This design was run with modified .lib files in place of the original ASAP7 PDK's. Gate delays, capacitances and power were changed (see the excerpt below), so these are not the results of the original ASAP7. The PDK's .lef, .gds and wire RC files are unchanged.

--- config.mk ---
export PLATFORM = asap7
export DESIGN_NAME = event_enc4
export DESIGN_NICKNAME = d
export VERILOG_FILES = /design/src/rtl/event_enc4.sv
export SDC_FILE = /design/constraint.sdc
export NUM_CORES = 1
export LEC_CHECK = 0
export BUFFER_PORTS_ARGS = -buffer_cell BUFx4_ASAP7_75t_R
export CAP_MARGIN = 15
export CORE_MARGIN = 3
export CORE_UTILIZATION = 53
export CORNER = TC
export DETAILED_ROUTE_END_ITERATION = 10
export GPL_ROUTABILITY_DRIVEN = 0
export PLACE_DENSITY_LB_ADDON = 0.12
export SYNTH_ARGS = -nofsm -noshare
export SYNTH_HDL_FRONTEND = slang
export SYNTH_SLANG_ARGS = --single-unit
export TC_NLDM_LIB_FILES = /design/modified/asap7sc7p5t_AO_RVT_TT_nldm_211120.lib /design/modified/asap7sc7p5t_INVBUF_RVT_TT_nldm_220122.lib /design/modified/asap7sc7p5t_OA_RVT_TT_nldm_211120.lib /design/modified/asap7sc7p5t_SIMPLE_RVT_TT_nldm_211120.lib /design/modified/asap7sc7p5t_SEQ_RVT_TT_nldm_220123.lib
--- constraint.sdc ---
# times in ps, capacitances in fF
create_clock -name C -period 358 [get_ports C]
set_clock_uncertainty 5 [all_clocks]
set_input_delay 17.9 -clock C [delete_from_list [all_inputs] [get_ports C]]
set_output_delay 17.9 -clock C [all_outputs]
set_load 10 [all_outputs]
--- src/rtl/event_enc4.sv ---
// rtl/event_enc4.sv - registered 4-input event encoder with valid/ack output handshake
//
// Captures events on four input lines into a pending set and presents them one
// at a time as a 2-bit index to a single consumer.
//
// Parameters:
//   INV_MASK  bit n set => input I<n> is active-low
//   EDGE      1: event = rising edge of effective input; 0: level (every CE cycle)
//
// Ports:
//   C    in   clock, rising edge
//   CLR  in   asynchronous active-high reset
//   CE   in   clock enable for input sampling (handshake ignores CE)
//   I0   in   event input 0
//   I1   in   event input 1
//   I2   in   event input 2
//   I3   in   event input 3
//   ACK  in   consumer accepts O while VLD=1
//   O    out  encoded index of presented event
//   VLD  out  O holds a valid event
//   OVF  out  sticky: an edge event was lost
//
// Build option:
//   EVENT_ENC4_ROUND_ROBIN_EN  defined: round-robin selection starting after the
//                              last index presented; undefined: lowest index wins.

module event_enc4 #(
  parameter logic [3:0] INV_MASK = 4'b0001,
  parameter bit         EDGE     = 1'b1
) (
  input  logic       C,
  input  logic       CLR,
  input  logic       CE,
  input  logic       I0,
  input  logic       I1,
  input  logic       I2,
  input  logic       I3,
  input  logic       ACK,
  output logic [1:0] O,
  output logic       VLD,
  output logic       OVF
);

  typedef enum logic {
    IDLE    = 1'b0,
    PRESENT = 1'b1
  } state_t;

  state_t     state;
  logic [3:0] prev;
  logic [3:0] pend;
  logic [3:0] eff;
  logic [3:0] evt;
  logic [3:0] sel_mask;
  logic [3:0] lost;
  logic [1:0] sel;
  logic       load;

  assign eff = {I3, I2, I1, I0} ^ INV_MASK;

  // Events only exist on CE cycles; prev is updated on the same cycles, so a
  // line that rose while CE was low still produces an edge once CE returns.
  always_comb begin
    evt = 4'b0000;
    if (CE) begin
      evt = EDGE ? (eff & ~prev) : eff;
    end
  end

`ifdef EVENT_ENC4_ROUND_ROBIN_EN
  logic [1:0] last;
  logic [1:0] rr_idx;

  // Walk offsets from far to near so the index closest after 'last' wins.
  always_comb begin
    sel    = 2'd0;
    rr_idx = 2'd0;
    for (int n = 3; n >= 0; n--) begin
      rr_idx = last + 2'(n) + 2'd1;
      if (pend[rr_idx]) begin
        sel = rr_idx;
      end
    end
  end
`else
  // Walk downward so the lowest pending index wins.
  always_comb begin
    sel = 2'd0;
    for (int n = 3; n >= 0; n--) begin
      if (pend[n]) begin
        sel = 2'(n);
      end
    end
  end
`endif

  assign load     = ((state == IDLE) || ACK) && (|pend);
  assign sel_mask = load ? (4'b0001 << sel) : 4'b0000;

  // A repeat edge on a line that is still pending is a lost event, unless that
  // line is being handed to the consumer on this very edge.
  assign lost     = EDGE ? (evt & pend & ~sel_mask) : 4'b0000;

  always_ff @(posedge C or posedge CLR) begin
    if (CLR) begin
      state <= IDLE;
      O     <= 2'b00;
      OVF   <= 1'b0;
      pend  <= 4'b0000;
      prev  <= 4'b0000;
`ifdef EVENT_ENC4_ROUND_ROBIN_EN
      last  <= 2'b11;
`endif
    end else begin
      if (CE) begin
        prev <= eff;
      end

      // New event on the selected line re-arms it (event wins over clear).
      pend <= (pend & ~sel_mask) | evt;

      if (|lost) begin
        OVF <= 1'b1;
      end

      if (load) begin
        O <= sel;
`ifdef EVENT_ENC4_ROUND_ROBIN_EN
        last <= sel;
`endif
      end

      case (state)
        IDLE: begin
          if (load) begin
            state <= PRESENT;
          end
        end
        PRESENT: begin
          if (ACK && !load) begin
            state <= IDLE;
          end
        end
        default: state <= IDLE;
      endcase
    end
  end

  assign VLD = (state == PRESENT);

endmodule
--- asap7_excerpts/config.mk ---
# Excerpt of asap7/config.mk
# The design's config.mk overrides what is set with ?=.
export DONT_USE_CELLS          = *x1p*_ASAP7* *xp*_ASAP7*
export DONT_USE_CELLS          += SDF* ICG*
export IO_PLACER_H             ?= M4
export IO_PLACER_V             ?= M5
export PLACE_DENSITY ?= 0.60
export MIN_ROUTING_LAYER       ?= M2
export MIN_CLK_ROUTING_LAYER   ?= M4
export MAX_ROUTING_LAYER       ?= M7
--- asap7_excerpts/tech.lef ---
# Excerpt of asap7/lef/asap7_tech_1x_201209.lef
LAYER M1
  TYPE ROUTING ;
  DIRECTION VERTICAL ;
  PITCH 0.036 ;
  WIDTH 0.018 ;
END M1
LAYER M2
  TYPE ROUTING ;
  DIRECTION HORIZONTAL ;
  WIDTH 0.018 ;
  PITCH 0.045 0.036 ;
END M2
LAYER M3
  TYPE ROUTING ;
  DIRECTION VERTICAL ;
  PITCH 0.036 ;
  WIDTH 0.018 ;
END M3
LAYER M4
  TYPE ROUTING ;
  DIRECTION HORIZONTAL ;
  PITCH 0.048 ;
  WIDTH 0.024 ;
END M4
LAYER M5
  TYPE ROUTING ;
  DIRECTION VERTICAL ;
  PITCH 0.048 ;
  WIDTH 0.024 ;
END M5
LAYER M6
  TYPE ROUTING ;
  DIRECTION HORIZONTAL ;
  PITCH 0.064 ;
  WIDTH 0.032 ;
END M6
LAYER M7
  TYPE ROUTING ;
  DIRECTION VERTICAL ;
  PITCH 0.064 ;
  WIDTH 0.032 ;
  TYPE ROUTING ;
  DIRECTION VERTICAL ;
END M7
# Excerpt of asap7/lef/asap7sc7p5t_28_R_1x_220121a.lef
SITE asap7sc7p5t
  CLASS CORE ;
  SIZE 0.054 BY 0.270 ;
END asap7sc7p5t
--- asap7_excerpts/setRC.tcl ---
# Excerpt of asap7/setRC.tcl
# kohm/um and fF/um, for estimates until the routed wires are extracted.
set_layer_rc -layer M2 -resistance 4.62311E-02 -capacitance 1.84542E-01
set_layer_rc -layer M3 -resistance 3.63251E-02 -capacitance 1.53955E-01
set_layer_rc -layer M4 -resistance 2.03083E-02 -capacitance 1.89434E-01
set_layer_rc -layer M5 -resistance 1.93005E-02 -capacitance 1.71593E-01
set_layer_rc -layer M6 -resistance 1.18619E-02 -capacitance 1.76146E-01
set_layer_rc -layer M7 -resistance 1.25311E-02 -capacitance 1.47030E-01
set_wire_rc -signal -resistance 3.23151E-02 -capacitance 1.73323E-01
set_wire_rc -clock -resistance 5.13971E-02 -capacitance 1.44549E-01
--- asap7_excerpts/modified/cells.lib ---
/* Modified .lib (not the original ASAP7 values) */
/* An excerpt, not the whole library; the values are the modified ones that the flow read. Cells:
   for some kinds of gate, the type with the most total area after synthesis of the first run. It
   also covers part of the worst setup path after layout of the first run. Some of that path's arcs
   have their delay table, with only the index points near the path's slews and loads. Where several
   tables fit an arc's edges, the slowest sets its delay; tables that set no delay on this path are
   left out. The other tables are samples, cut to their first index points. All files have the units
   and conditions of the first. Other cells, attributes and tables are omitted. */
/* /design/modified/asap7sc7p5t_AO_RVT_TT_nldm_211120.lib (modified) */
library (asap7sc7p5t_AO_RVT_TT_nldm_211120) {
  delay_model : table_lookup;
  capacitive_load_unit (1,ff);
  leakage_power_unit : "1pW";
  time_unit : "1ps";
  voltage_unit : "1V";
  nom_voltage : 0.7;
  lu_table_template (delay_template_7x7_x1) {
    variable_1 : input_net_transition;
    variable_2 : total_output_net_capacitance;
  }
  cell (AO21x1_ASAP7_75t_R) {
    area : 0.08748;
    leakage_power () {
      value : 127.4;
    }
    pin (Y) {
      direction : output;
      function : "(A1 * A2) + (B)";
      timing () {
        related_pin : "B";
        timing_sense : positive_unate;
        timing_type : combinational;
        when : "(!A1 * A2)";
        cell_rise (delay_template_7x7_x1) {
          index_1 ("20, 40, 80, 160");
          index_2 ("0.72, 1.44");
          values ( \
            "24.3976, 28.4897", \
            "29.8711, 34.0281", \
            "37.304, 41.5644", \
            "46.9313, 51.4569" \
          );
        }
      }
    }
    pin (A1) {
      direction : input;
      capacitance : 0.700592;
      rise_capacitance : 0.700592;
      fall_capacitance : 0.689824;
    }
    pin (A2) {
      direction : input;
      capacitance : 0.718225;
      rise_capacitance : 0.718225;
      fall_capacitance : 0.717709;
    }
    pin (B) {
      direction : input;
      capacitance : 0.719129;
      rise_capacitance : 0.711283;
      fall_capacitance : 0.719129;
    }
  }
  cell (AOI211x1_ASAP7_75t_R) {
    area : 0.17496;
    pin (Y) {
      direction : output;
      function : "(!A1 * !B * !C) + (!A2 * !B * !C)";
      timing () {
        related_pin : "A2";
        timing_sense : negative_unate;
        timing_type : combinational;
        cell_rise (delay_template_7x7_x1) {
          index_1 ("10, 20, 40");
          index_2 ("0.72, 1.44, 2.88");
          values ( \
            "19.0681, 24.7554, 35.8953", \
            "21.7551, 27.5308, 38.7493", \
            "25.2937, 31.9014, 43.9116" \
          );
        }
      }
    }
    pin (A1) {
      direction : input;
      capacitance : 1.0349;
      rise_capacitance : 1.02483;
      fall_capacitance : 1.0349;
    }
    pin (A2) {
      direction : input;
      capacitance : 1.14037;
      rise_capacitance : 1.12049;
      fall_capacitance : 1.14037;
    }
    pin (B) {
      direction : input;
      capacitance : 1.10965;
      rise_capacitance : 1.09237;
      fall_capacitance : 1.10965;
    }
    pin (C) {
      direction : input;
      capacitance : 1.21488;
      rise_capacitance : 1.21488;
      fall_capacitance : 1.21402;
    }
  }
}
/* /design/modified/asap7sc7p5t_INVBUF_RVT_TT_nldm_220122.lib (modified) */
library (asap7sc7p5t_INVBUF_RVT_TT_nldm_211120) {
  lu_table_template (delay_template_7x7_x1) {
    variable_1 : input_net_transition;
    variable_2 : total_output_net_capacitance;
  }
  cell (BUFx3_ASAP7_75t_R) {
    area : 0.08748;
    leakage_power () {
      value : 241.47;
    }
    pin (Y) {
      direction : output;
      function : "A";
      timing () {
        related_pin : "A";
        timing_sense : positive_unate;
        timing_type : combinational;
        cell_rise (delay_template_7x7_x1) {
          index_1 ("5, 10");
          index_2 ("1.44, 2.88, 5.76");
          values ( \
            "21.777, 25.1951, 31.1893", \
            "24.2934, 27.6944, 33.685" \
          );
        }
      }
    }
    pin (A) {
      direction : input;
      capacitance : 0.742916;
      rise_capacitance : 0.742916;
      fall_capacitance : 0.742888;
    }
  }
  cell (INVx1_ASAP7_75t_R) {
    area : 0.04374;
    leakage_power () {
      value : 52.182;
    }
    pin (Y) {
      direction : output;
      function : "!A";
      timing () {
        related_pin : "A";
        timing_sense : negative_unate;
        timing_type : combinational;
        cell_rise (delay_template_7x7_x1) {
          index_1 ("5, 10, 20");
          index_2 ("0.72, 1.44, 2.88");
          values ( \
            "7.87415, 11.219, 17.7561", \
            "9.91727, 13.2421, 19.7367", \
            "13.2162, 17.4062, 24.1276" \
          );
        }
      }
    }
    pin (A) {
      direction : input;
      capacitance : 0.849301;
      rise_capacitance : 0.849301;
      fall_capacitance : 0.848916;
    }
  }
}
/* /design/modified/asap7sc7p5t_OA_RVT_TT_nldm_211120.lib (modified) */
library (asap7sc7p5t_OA_RVT_TT_nldm_211120) {
  lu_table_template (delay_template_7x7_x1) {
    variable_1 : input_net_transition;
    variable_2 : total_output_net_capacitance;
  }
  power_lut_template (power_template_7x7_x1) {
    variable_1 : input_transition_time;
    variable_2 : total_output_net_capacitance;
  }
  cell (OA211x2_ASAP7_75t_R) {
    area : 0.11664;
    pin (Y) {
      direction : output;
      function : "(A1 * B * C) + (A2 * B * C)";
      timing () {
        related_pin : "C";
        timing_sense : positive_unate;
        timing_type : combinational;
        when : "(A1 * A2 * B)";
        cell_fall (delay_template_7x7_x1) {
          index_1 ("20, 40, 80");
          index_2 ("1.44, 2.88");
          values ( \
            "78.3134, 85.8913", \
            "92.5796, 100.146", \
            "119.21, 126.9" \
          );
        }
      }
    }
    pin (A1) {
      direction : input;
      capacitance : 0.541782;
      rise_capacitance : 0.536267;
      fall_capacitance : 0.541782;
    }
    pin (A2) {
      direction : input;
      capacitance : 0.573768;
      rise_capacitance : 0.573483;
      fall_capacitance : 0.573768;
    }
    pin (B) {
      direction : input;
      capacitance : 0.437131;
      rise_capacitance : 0.437131;
      fall_capacitance : 0.430179;
    }
    pin (C) {
      direction : input;
      capacitance : 0.448944;
      rise_capacitance : 0.448944;
      fall_capacitance : 0.4394;
    }
  }
  cell (OA21x2_ASAP7_75t_R) {
    area : 0.10206;
    leakage_power () {
      value : 138.701;
    }
    pin (Y) {
      direction : output;
      function : "(A1 * B) + (A2 * B)";
      internal_power () {
        related_pin : "B";
        when : "(!A1 * A2)";
        rise_power (power_template_7x7_x1) {
          index_1 ("5, 10, 20");
          index_2 ("1.44, 2.88");
          values ( \
            "0.16305, 0.17093", \
            "0.159574, 0.167216", \
            "0.155646, 0.159184" \
          );
        }
      }
    }
    pin (A1) {
      direction : input;
      capacitance : 0.615699;
      rise_capacitance : 0.607331;
      fall_capacitance : 0.615699;
    }
    pin (A2) {
      direction : input;
      capacitance : 0.649229;
      rise_capacitance : 0.648156;
      fall_capacitance : 0.649229;
    }
    pin (B) {
      direction : input;
      capacitance : 0.635646;
      rise_capacitance : 0.635646;
      fall_capacitance : 0.627273;
    }
  }
}
/* /design/modified/asap7sc7p5t_SIMPLE_RVT_TT_nldm_211120.lib (modified) */
library (asap7sc7p5t_SIMPLE_RVT_TT_nldm_211120) {
  lu_table_template (delay_template_7x7_x1) {
    variable_1 : input_net_transition;
    variable_2 : total_output_net_capacitance;
  }
  power_lut_template (power_template_7x7_x1) {
    variable_1 : input_transition_time;
    variable_2 : total_output_net_capacitance;
  }
  cell (AND4x2_ASAP7_75t_R) {
    area : 0.11664;
    leakage_power () {
      value : 83.4207;
    }
    pin (Y) {
      direction : output;
      function : "(A * B * C * D)";
      timing () {
        related_pin : "A";
        timing_sense : positive_unate;
        timing_type : combinational;
        cell_rise (delay_template_7x7_x1) {
          index_1 ("5, 10, 20");
          index_2 ("1.44, 2.88, 5.76");
          values ( \
            "34.0922, 38.9785, 46.9863", \
            "35.1372, 40.0866, 48.0659", \
            "37.7951, 42.7316, 50.7022" \
          );
        }
      }
    }
    pin (A) {
      direction : input;
      capacitance : 0.861448;
      rise_capacitance : 0.860044;
      fall_capacitance : 0.861448;
    }
    pin (B) {
      direction : input;
      capacitance : 0.799175;
      rise_capacitance : 0.799175;
      fall_capacitance : 0.783322;
    }
    pin (C) {
      direction : input;
      capacitance : 0.79559;
      rise_capacitance : 0.79559;
      fall_capacitance : 0.777829;
    }
    pin (D) {
      direction : input;
      capacitance : 0.820433;
      rise_capacitance : 0.820433;
      fall_capacitance : 0.802036;
    }
  }
  cell (NAND2x1_ASAP7_75t_R) {
    area : 0.08748;
    leakage_power () {
      value : 74.8131;
    }
    pin (Y) {
      direction : output;
      function : "(!A) + (!B)";
      timing () {
        related_pin : "A";
        timing_sense : negative_unate;
        timing_type : combinational;
        cell_rise (delay_template_7x7_x1) {
          index_1 ("5, 10, 20");
          index_2 ("0.72, 1.44");
          values ( \
            "13.3865, 17.2103", \
            "15.5993, 19.5487", \
            "20.3184, 24.1933" \
          );
        }
      }
      internal_power () {
        related_pin : "B";
        rise_power (power_template_7x7_x1) {
          index_1 ("5, 10");
          index_2 ("0.72, 1.44, 2.88");
          values ( \
            "0.168689, 0.175399, 0.180834", \
            "0.162052, 0.16731, 0.173391" \
          );
        }
      }
    }
    pin (A) {
      direction : input;
      capacitance : 1.14861;
      rise_capacitance : 1.14861;
      fall_capacitance : 1.10661;
    }
    pin (B) {
      direction : input;
      capacitance : 1.14878;
      rise_capacitance : 1.14706;
      fall_capacitance : 1.14878;
    }
  }
  cell (NOR2x1_ASAP7_75t_R) {
    area : 0.08748;
    leakage_power () {
      value : 63.1884;
    }
    pin (Y) {
      direction : output;
      function : "(!A * !B)";
      timing () {
        related_pin : "A";
        timing_sense : negative_unate;
        timing_type : combinational;
        cell_rise (delay_template_7x7_x1) {
          index_1 ("5, 10, 20");
          index_2 ("0.72, 1.44");
          values ( \
            "14.7189, 19.1684", \
            "17.1035, 21.5881", \
            "20.8895, 25.8797" \
          );
        }
      }
    }
    pin (A) {
      direction : input;
      capacitance : 1.17159;
      rise_capacitance : 1.12758;
      fall_capacitance : 1.17159;
    }
    pin (B) {
      direction : input;
      capacitance : 1.1901;
      rise_capacitance : 1.1901;
      fall_capacitance : 1.18721;
    }
  }
  cell (OR3x1_ASAP7_75t_R) {
    area : 0.08748;
    pin (Y) {
      direction : output;
      function : "(A) + (B) + (C)";
      timing () {
        related_pin : "C";
        timing_sense : positive_unate;
        timing_type : combinational;
        cell_rise (delay_template_7x7_x1) {
          index_1 ("10, 20");
          index_2 ("0.72, 1.44");
          values ( \
            "22.4195, 26.8226", \
            "26.8145, 31.1559" \
          );
        }
      }
    }
    pin (A) {
      direction : input;
      capacitance : 0.67432;
      rise_capacitance : 0.67432;
      fall_capacitance : 0.67193;
    }
    pin (B) {
      direction : input;
      capacitance : 0.630491;
      rise_capacitance : 0.617587;
      fall_capacitance : 0.630491;
    }
    pin (C) {
      direction : input;
      capacitance : 0.630817;
      rise_capacitance : 0.616709;
      fall_capacitance : 0.630817;
    }
  }
  cell (OR5x1_ASAP7_75t_R) {
    area : 0.11664;
    leakage_power () {
      value : 62.2259;
    }
    pin (Y) {
      direction : output;
      function : "(A) + (B) + (C) + (D) + (E)";
    }
    pin (A) {
      direction : input;
      capacitance : 0.588994;
      rise_capacitance : 0.588994;
      fall_capacitance : 0.587439;
    }
    pin (B) {
      direction : input;
      capacitance : 0.53542;
      rise_capacitance : 0.522298;
      fall_capacitance : 0.53542;
    }
    pin (C) {
      direction : input;
      capacitance : 0.533527;
      rise_capacitance : 0.520028;
      fall_capacitance : 0.533527;
    }
    pin (D) {
      direction : input;
      capacitance : 0.534245;
      rise_capacitance : 0.521027;
      fall_capacitance : 0.534245;
    }
    pin (E) {
      direction : input;
      capacitance : 0.576776;
      rise_capacitance : 0.5626;
      fall_capacitance : 0.576776;
    }
  }
  cell (TIEHIx1_ASAP7_75t_R) {
    area : 0.04374;
    leakage_power () {
      value : 1.0785;
    }
    pin (H) {
      direction : output;
      function : "1";
    }
  }
}
/* /design/modified/asap7sc7p5t_SEQ_RVT_TT_nldm_220123.lib (modified) */
library (asap7sc7p5t_SEQ_RVT_TT_nldm_220123) {
  lu_table_template (delay_template_7x7) {
    variable_1 : input_net_transition;
    variable_2 : total_output_net_capacitance;
  }
  power_lut_template (passive_power_template_7x1) {
    variable_1 : input_transition_time;
  }
  cell (DFFASRHQNx1_ASAP7_75t_R) {
    area : 0.37908;
    leakage_power () {
      value : 176.019;
    }
    pin (QN) {
      direction : output;
      function : "IQN";
      timing () {
        related_pin : "CLK";
        timing_sense : non_unate;
        timing_type : rising_edge;
        cell_fall (delay_template_7x7) {
          index_1 ("20, 40");
          index_2 ("1.44, 2.88, 5.76");
          values ( \
            "80.9176, 92.5519, 109.744", \
            "88.1688, 99.8066, 117.004" \
          );
        }
      }
    }
    pin (CLK) {
      direction : input;
      capacitance : 0.634172;
      rise_capacitance : 0.634172;
      fall_capacitance : 0.631702;
      internal_power () {
        when : "(!D * !RESETN * !SETN * !QN)";
        rise_power (passive_power_template_7x1) {
          index_1 ("5, 10, 20");
          values ( \
            "0.259004, 0.256185, 0.251451" \
          );
        }
      }
    }
    pin (D) {
      direction : input;
      capacitance : 0.7695;
      rise_capacitance : 0.7695;
      fall_capacitance : 0.765494;
    }
    pin (RESETN) {
      direction : input;
      capacitance : 1.01351;
      rise_capacitance : 1.01351;
      fall_capacitance : 1.01013;
    }
    pin (SETN) {
      direction : input;
      capacitance : 1.47885;
      rise_capacitance : 1.47582;
      fall_capacitance : 1.47885;
    }
    ff (IQN,IQNN) {
      clear : "!SETN";
      clocked_on : "CLK";
      next_state : "!D";
      preset : "!RESETN";
    }
  }
}
Results with the modified .lib:
# Cells and area after synthesis of the first run, for the excerpt's cell types
[synth_cells_by_type]
columns = ["cell", "n", "area_um2"]
rows = [
  ["DFFASRHQNx1", 12, 4.549],
  ["NAND2x1", 7, 0.612],
  ["OA21x2", 6, 0.612],
  ["INVx1", 12, 0.525],
  ["AO21x1", 5, 0.437],
  ["AOI211x1", 1, 0.175],
  ["AND4x2", 1, 0.117],
  ["OA211x2", 1, 0.117],
  ["OR5x1", 1, 0.117],
  ["BUFx3", 1, 0.087],
  ["NOR2x1", 1, 0.087],
  ["OR3x1", 1, 0.087],
  ["TIEHIx1", 1, 0.044],
  ["other types (8)", 10, 1.137],
  ["total", 60, 8.704],
]

# Worst setup path after layout of the first run, arc by arc
# Loads are pin plus wire capacitance. Wire resistance can move a delay away from a plain table lookup.
[layout_launch]
kind = "register to register"
launch_clk_at_ps = 63.9
[layout_path_arcs]
columns = ["cell", "pins", "edge_in_out", "input_wire_delay_ps", "input_transition_ps", "output_load_fF", "cell_delay_ps"]
rows = [
  ["DFFASRHQNx1", "CLK->QN", "rise->fall", 0.0, 37.6, 3.57, 102.9],
  ["OA211x2", "C->Y", "fall->fall", 0.3, 55.8, 2.05, 106.3],
  ["AOI211x1", "A2->Y", "fall->rise", 0.2, 33.6, 0.82, 25.0],
  ["AO21x1", "B->Y", "rise->rise", 0.1, 42.6, 0.88, 31.3],
  ["OR3x1", "C->Y", "rise->rise", 0.1, 16.6, 0.84, 26.0],
]
[layout_capture]
arrival_time_ps = 356.0
t_required_ps = 400.3
path_slack_ps = 44.4

Results with the modified .lib:
==> metrics.txt, run 1 <==
Slew Limit Fails=0; share of layout cells above drive strength 1=34.1%; Vias/cell=5.45; worst vdd ir=0.00257 V; Place WS=45.9 ps; Post-CTS Hold Buffers=6; Simple-Gate Fraction of Synth Area=17.1%; routed wl M3=74 µm; Syn Inst Count=60; final wirelength=170 µm; combinational power share=41.8%; Site Rows=14; setup tns final=0 ps; Die Y=10.1 µm; grt M4 use=1.41%; Die W=10.1 µm; CP arrival=356 ps; PD cells=11000 mW/mm²; die area=101 µm²; ANT nets after route=0; minimum clock period after layout=314 ps; crit share post-route=87.6%; clock share of power=19.1%; Tot Pwr=129 µW; DP Area=11.1 µm²; M2 wire length=61 µm; Seq pwr share=39.1%; starting density of the core=57.6%; Leakage=0.00671 µW; post-synthesis compound-gate area fraction=22.4%; xor/xnor cell area share of the yosys netlist=0%; final design instance area without fill=11.8 µm²; largest net degree at the start of global routing=13; setup ws final=44.4 ps; status=complete, no violations; commonest non-fill, non-tap cells in the layout=DFFASRHQNx1, TIEHIx1, INVx1; clk root buf=BUFx2; FMAX=3190 MHz; worst hold path class=input port to flop; area grow syn2layout=35.3%; DR WL M4=19 µm; PortBufs=11; Crit-path slowest cell=OA211x2; Finish-stage setup viols=0; clock sinks=12; Post-CTS Resized=0; Switch Pwr=58.9 µW; Fin. Hold Viols=0; post-synth cell types=21; # DRC=0; clk buf depth=2; Syn. warnings=1; Max-Slew Margin vs Limit=53.7%; gr ovfl total=0; worst-path fanout max=5; diode count=0; WP data required=400 ps; Int Pwr=70.3 µW; slowest stage delay, CP=106 ps; synthesized flop and latch total=12; final net count=101; vias in the first global route=644; clk slew on worst S/H paths=38 ps; post-synthesis adder-cell area fraction=0%; Max-Cap Viols=0; global route hottest layer=M2; post-synthesis sequential area ratio=52.3%; grt M2 use=4.04%; CP Cell Sequence=OA211x2, AOI211x1, AO21x1, OR3x1; GR Util All Layers=2.17%; switch share=45.6%; Starting DRT DRC Count=25; CP Launch Type=flop; Setup Fix Bufs, Post-CTS=0; fin util=78.0%; WL per Instance=1.43 µm; io pins=12; global-route wire length before repair=271 µm; number of CTS-inserted buffers=3; RSZ-0062 raised after global routing=false; Synth Cell Area=8.70 µm²; worst-margin pin slew=148 ps; FILL cells=83; via count=649; global-route track usage on M3=3.77%; Syn Area/Cell=0.145 µm²; crit path kind=flop to flop; TritonCTS clock tree=built; drt pass-1 iters=2; CP endpoint kind=flop; Core ar.=15.1 µm²; later-pin clock latency in the skew report=64 ps; HPWL Detailed=136 µm; CTS H-tree lvls=1; largest family of logic cells by synthesized area=compound AO/OA/AOI/OAI gates
## power by group through the flow
stage | Combinational [µW] | Clock (µW) | Sequential (µW)
5_1_grt | 56.3 | 26.0 | 51.1
3_5_place_dp | 53.3 | 0 | 51.7
2_1_floorplan | 38.7 | 0 | 51.5
4_1_cts | 54.6 | 24.6 | 50.5
6_report | 54.0 | 24.7 | 50.5
3_3_place_gp | 53.2 | 0 | 51.6
## worst paths after layout
check / startpoint / endpoint / slack (ps) / depth (start not counted)
max reg2reg: pend[0]$_DFF_PP0_ / OVF$_DFFE_PP0P_ / 44 / 4
min: CE / pend[1]$_DFF_PP0_ / 4 / 2
min reg2reg: O[0]$_DFFE_PP0P_ / O[0]$_DFFE_PP0P_ / 78 / 1
max: pend[0]$_DFF_PP0_ / OVF$_DFFE_PP0P_ / 44 / 4
max in group asynchronous: CLR / prev[2]$_DFFE_PP0P_ / 302 / 3
min in group asynchronous: CLR / prev[1]$_DFFE_PP0P_ / 10 / 3
## registers in the layout, summed over array words and instances, names as in the netlist
signal	count
pend	4
prev	4
O	2
OVF	1
VLD	1
## layer usage
layer,part of all wire [%],vias up
M1,-,254
M2,36,348
M3,44,34
M4,11,13
M5,8.8,0
M6,0,0
M7,0,-
## synth_stat cells
cell	instances	area (µm²)
AO32x1	3	0.350
OR3x1	1	0.0875
AOI22x1	1	0.146
TIEHIx1	1	0.0437
BUFx3	1	0.0875
OA21x2	6	0.612
NOR2x1	1	0.0875
AND4x2	1	0.117
NAND3x1	1	0.160
OA211x2	1	0.117
AND5x1	1	0.117
AO21x1	5	0.437
AOI211x1	1	0.175
AOI21x1	1	0.117
OR2x2	1	0.0875
INVx2	1	0.0583
INVx1	12	0.525
DFFASRHQNx1	12	4.55
NAND2x1	7	0.612
AND4x1	1	0.102
OR5x1	1	0.117
## logic make-up after synthesis
group,count (synthesis)
other,1
buffers and inverters,14
AOI/OAI and AO/OA,18
DFF,12
and+or+nand+nor,15
## final cells by class
class                           count  area, µm²  area share [%]
Sequential cell                    12       4.55            38.6
Multi-Input combinational cell     33       3.44            29.2
Timing Repair Buffer               18       1.65            14.0
Tap cell                           28      0.816            6.93
Inverter                           13      0.583            4.95
Tie cell                           12      0.525            4.46
Clock buffer                        3      0.219            1.86
## through the flow
| step | std cells | hold slack, ps |
|---|---|---|
| 6_report | 119 | 3.92 |
| 4_1_cts | 119 | 3.91 |
| 2_1_floorplan | 71 | 20.4 |
| 3_5_place_dp | 110 | 62.0 |
| 5_1_grt | 119 | 1.43 |
| 3_3_place_gp | 110 | 61.8 |
## worst max-delay path, delay by kind of cell (launching register included)
kind | cells | cell delay (ps)
AOI/OAI and AO/OA | 3 | 163
DFF | 1 | 103
and+or+nand+nor | 1 | 26
Power figures use the tool's default switching activity.
==> inputs of run 2 (changes only) <==
==> constraint.sdc (replaced) <==
# times in ps, capacitances in fF
create_clock -name C -period 358 [get_ports C]
set_clock_uncertainty 5 [all_clocks]
set_input_delay 71.6 -clock C [delete_from_list [all_inputs] [get_ports C]]
set_output_delay 71.6 -clock C [all_outputs]
set_load 10 [all_outputs]
Results with the modified .lib:
==> run 2 against run 1 <==
Worst hold slack gained 34 ps. Total power decreased by 1.0%. Flip-flop and latch count is the same. Fmax down 4.0%. Critical path depth shrank 2. Critical endpoint is now VLD. Cell count is 5.0% lower. Critical path type is now flop to output pin. Highest routed layer unchanged. Non-clock buffer count is 6 lower. Setup slack worse by 13 ps. Core utilization fell by 2.9 points.
==> metrics.txt, run 2 (same netlist as run 1, synthesis figures left out) <==
Die Y=10.1 µm (unchanged); R2R depth=4 (unchanged); share of layout cells above drive strength 1=29.4% (-4.7 points); minimum clock period after layout=327 ps (+13.0 ps); CP top delay family=flip-flops; Slew Limit Fails=0 (unchanged); PortBufs=11 (unchanged); status=complete, no violations; later-pin clock latency in the skew report=64 ps (about the same); crit share post-route=91.2% (+3.6 points); HPWL Detailed=136 µm (unchanged); setup ws final=31.4 ps (-13.0 ps); largest net degree at the start of global routing=13 (unchanged); gr ovfl total=0 (unchanged); commonest non-fill, non-tap cells in the layout=DFFASRHQNx1, TIEHIx1, INVx1; CP Cell Sequence=INVx1, BUFx4; Place WS=45.9 ps (unchanged); final design instance area without fill=11.3 µm² (-3.7%); clk slew on worst S/H paths=37 ps (about the same); Post-CTS Hold Buffers=0 (-6); CP Launch Type=flop; RSZ-0062 raised after global routing=false; slowest stage delay, CP=108 ps (about the same); Finished Layout Cells=113 (-5.0%); Starting DRT DRC Count=11 (-56%); top flop regs=pend: 4 flops, prev: 4 flops, O: 2 flops; clk root buf=BUFx2; # DRC=0 (unchanged); placed cells=110 (unchanged); CP arrival=250 ps (-106 ps); Core ar.=15.1 µm² (unchanged); Max-Slew Margin vs Limit=53.2% (-0.47 points); Setup Fix Bufs, Post-CTS=0 (unchanged); worst-path fanout max=5 (unchanged); FMAX=3060 MHz (-4.0%); setup tns final=0 ps (unchanged); Fin. Hold Viols=0 (unchanged); worst vdd ir=0.00252 V (-1.8%); crit path launch=VLD$_DFF_PP0_; drt pass-1 iters=2 (unchanged); clock sinks=12 (unchanged); die area=101 µm² (unchanged); vias in the first global route=610 (-5.3%); final hold slack=38.4 ps (+34.5 ps); clk buf depth=2 (unchanged); diode count=0 (unchanged); number of CTS-inserted buffers=3 (unchanged); WP data required=281 ps (-119 ps); Post-CTS Resized=0 (unchanged); worst hold path class=input port to async pin; Crit-path slowest cell=DFFASRHQNx1; Vias/cell=5.48 (+0.44%); GR Util All Layers=2.09% (-0.076 points); WL per Instance=1.47 µm (+2.8%); worst reg-to-reg setup slack=45 ps (about the same); R2R Path Start=pend[0]$_DFF_PP0_; Finish-stage setup viols=0 (unchanged); starting density of the core=57.6% (unchanged); global-route wire length before repair=261 µm (-3.7%); Die W=10.1 µm (unchanged); Max-Cap Viols=0 (unchanged); area grow syn2layout=30.3%; ANT nets after route=0 (unchanged); via count=619 (-4.6%); DP Area=11.1 µm² (unchanged); Leakage=0.00623 µW (-7.2%); Levels on crit path=2 (-2); CP Capture Point=VLD; io pins=12 (unchanged); CP endpoint kind=output pin; final wirelength=166 µm (-2.4%); Site Rows=14 (unchanged); PD cells=11300 mW/mm² (+2.8%); crit path kind=flop to output pin; CTS H-tree lvls=1 (unchanged); RR Endpoint=OVF$_DFFE_PP0P_; final net count=95 (-5.9%); CP Buf/Inv Count=2 (+2); worst-margin pin slew=150 ps (+1.49 ps); TritonCTS clock tree=built
## run 2: stage by stage
| step | utilization (%) | power, µW |
|---|---|---|
| after global placement | 73.6 | 105 |
| after CTS | 75.1 | 129 |
| final | 75.1 | 128 |
| after floorplan | - | 90.2 |
| after global routing | 75.1 | 132 |
| after detailed placement | 73.6 | 105 |
## run 2: power by group
group | switching [µW] | internal, µW | total [µW]
clock network | 15.5 | 9.12 | 24.6
logic | 34.6 | 18.2 | 52.8
registers | 8.33 | 42.2 | 50.5
total | 58.4 | 69.5 | 128
## run 2: worst min path at each step
stage,startpoint,endpoint,slack (ps),cells past startpoint
after floorplan,CLR,OVF$_DFFE_PP0P_,74,1
after global placement,O[0]$_DFFE_PP0P_,O[0]$_DFFE_PP0P_,80,1
after detailed placement,O[0]$_DFFE_PP0P_,O[0]$_DFFE_PP0P_,79,1
after CTS,CLR,prev[1]$_DFFE_PP0P_,40,2
after global routing,CLR,prev[1]$_DFFE_PP0P_,40,2
final,CLR,prev[1]$_DFFE_PP0P_,38,2
## run 2: layout make-up
class | count | area, µm²
fill | 83 | 3.76
inverter | 13 | 0.583
clock buffer | 3 | 0.219
tie | 12 | 0.525
multi-input combinational | 33 | 3.44
sequential | 12 | 4.55
timing repair buffer | 12 | 1.21
tap | 28 | 0.816
## run 2: layer usage
layer  vias up  wire (µm)  share of wire (%)  global-route usage [%]
M1         242          -                  -                       -
M2         328         60                 36                    3.97
M6           0          0                  0                       0
M4          11         19                 11                    1.41
M7           -          0                  0                       0
M3          38         76                 46                    3.71
M5           0         10                6.0                    1.26
==> inputs of run 3 (changes only) <==
- CORE_UTILIZATION: 53 -> 25
Results with the modified .lib:
==> run 3 against run 2 <==
Core utilization decreased by 38 points. Die area increased by 40%. Via count increased by 0.97%. Non-clock buffer count unchanged. Largest cell class unchanged. Clock-buffer cell count increased by 1.
==> metrics.txt, run 3 (same netlist as run 1, synthesis figures left out) <==
Tot Pwr=135 µW (+5.3%); Die W=11.9 µm (+18%); Finished Layout Cells=126 (+12%); Int Pwr=74.7 µW (+7.5%); # DRC=0 (unchanged); Max-Slew Margin vs Limit=50.9% (-2.3 points); later-pin clock latency in the skew report=66 ps (+2 ps); Multi-input gate area=3.44 µm² (unchanged); CP endpoint kind=output pin; largest net degree at the start of global routing=13 (unchanged); io pins=12 (unchanged); GR Util All Layers=1.73% (-0.36 points); Switch Pwr=60.0 µW (+2.6%); Max-Cap Viols=0 (unchanged); CP arrival=251 ps (about the same); FMAX=3060 MHz (-0.14%); Site Rows=20 (+6); share of layout cells above drive strength 1=30.2% (+0.82 points); area grow syn2layout=35.7%; minimum clock period after layout=327 ps (+0.467 ps); Leakage=0.00639 µW (+2.6%); global-route wire length before repair=294 µm (+13%); clk buf depth=2 (unchanged); DP Area=11.5 µm² (+3.1%); Slew Limit Fails=0 (unchanged); number of CTS-inserted buffers=3 (unchanged); worst-margin pin slew=157 ps (+7.26 ps); WL per Instance=1.42 µm (-3.3%); drt pass-1 iters=2 (unchanged); Post-CTS Resized=0 (unchanged); Starting DRT DRC Count=8 (-3); worst hold path class=input port to async pin; Setup Fix Bufs, Post-CTS=0 (unchanged); crit share post-route=91.4% (+0.13 points); Seq pwr share=37.4% (-2.1 points); FF/Latch Area=4.55 µm² (unchanged); final hold slack=38.5 ps (+0.134 ps); FILL cells=157 (+89%); gr ovfl total=0 (unchanged); final design instance area without fill=11.8 µm² (+4.1%); CP Buf/Inv Count=2 (unchanged); Post-CTS Hold Buffers=0 (unchanged); clock sinks=12 (unchanged); PortBufs=11 (unchanged); top flop regs=pend: 4 flops, prev: 4 flops, O: 2 flops; HPWL Detailed=146 µm (+7.1%); combinational power share=39.2% (-2.1 points); Core ar.=31.5 µm² (+110%); worst-path fanout max=5 (unchanged); placed cells=122 (+11%); die area=142 µm² (+40%); slowest stage delay, CP=107 ps (about the same); CTS H-tree lvls=1 (unchanged); via count=625 (+0.97%); RSZ-0062 raised after global routing=false; diode count=0 (unchanged); Finish-stage setup viols=0 (unchanged); setup tns final=0 ps (unchanged); Vias/cell=4.96 (-9.4%); worst vdd ir=0.00647 V (+160%); clk root buf=BUFx2; CP Cell Sequence=INVx1, BUFx4; TritonCTS clock tree=built; final wirelength=179 µm (+7.8%); ANT nets after route=0 (unchanged); final net count=95 (unchanged); switch share=44.5% (-1.2 points); Crit-path slowest cell=DFFASRHQNx1; clock share of power=23.4% (+4.2 points); Die Y=11.9 µm (+18%); vias in the first global route=620 (+1.6%); crit path kind=flop to output pin; CP top delay family=flip-flops; WP data required=281 ps (about the same); starting density of the core=27.6% (-30 points); commonest non-fill, non-tap cells in the layout=DFFASRHQNx1, TIEHIx1, INVx1; PD cells=11400 mW/mm² (+1.1%); status=complete, no violations; CP Launch Type=flop; clk slew on worst S/H paths=41 ps (+4 ps); Fin. Hold Viols=0 (unchanged)
[run 3: per-stage QoR]
stage	util [%]	setup WS [ps]
global placement	36.4	50.6
finish	37.5	30.9
detailed placement	36.4	49.0
CTS	37.5	27.2
floorplan	-	37.0
global route	37.5	19.2
[run 3: final cells by class]
| type | count | share of cell area, % |
|---|---|---|
| Inverter | 13 | 4.94 |
| Multi-Input combinational cell | 33 | 29.1 |
| Tie cell | 12 | 4.44 |
| Tap cell | 40 | 9.88 |
| Clock buffer | 4 | 2.84 |
| Sequential cell | 12 | 38.5 |
| Timing Repair Buffer | 12 | 10.2 |
[run 3: final timing paths]
check | cells past startpoint | from | endpoint | slack (ps)
min | 2 | CLR | OVF$_DFFE_PP0P_ | 39
min in group C | 2 | I2 | pend[2]$_DFF_PP0_ | 43
min reg2reg | 1 | O[0]$_DFFE_PP0P_ | O[0]$_DFFE_PP0P_ | 78
max reg2reg | 4 | pend[0]$_DFF_PP0_ | OVF$_DFFE_PP0P_ | 46
max in group asynchronous | 2 | CLR | prev[3]$_DFFE_PP0P_ | 275
max | 2 | VLD$_DFF_PP0_ | VLD | 31
[run 3: power by group through the flow]
stage                     Combinational (µW)  Sequential (µW)  Clock, µW
final                                   52.8             50.4       31.5
after global routing                    55.9             51.1       33.8
after CTS                               53.5             50.5       32.3
after detailed placement                53.4             51.8          0
after global placement                  53.7             51.7          0
after floorplan                         38.7             51.5          0
[run 3: layer usage]
metal | up-vias | wire length [µm] | GRT usage, %
M1 | 243 | - | -
M7 | - | 0 | 0
M2 | 334 | 65 | 3.37
M6 | 0 | 0 | 0
M4 | 11 | 24 | 1.49
M5 | 0 | 10 | 0.990
M3 | 37 | 79 | 2.80
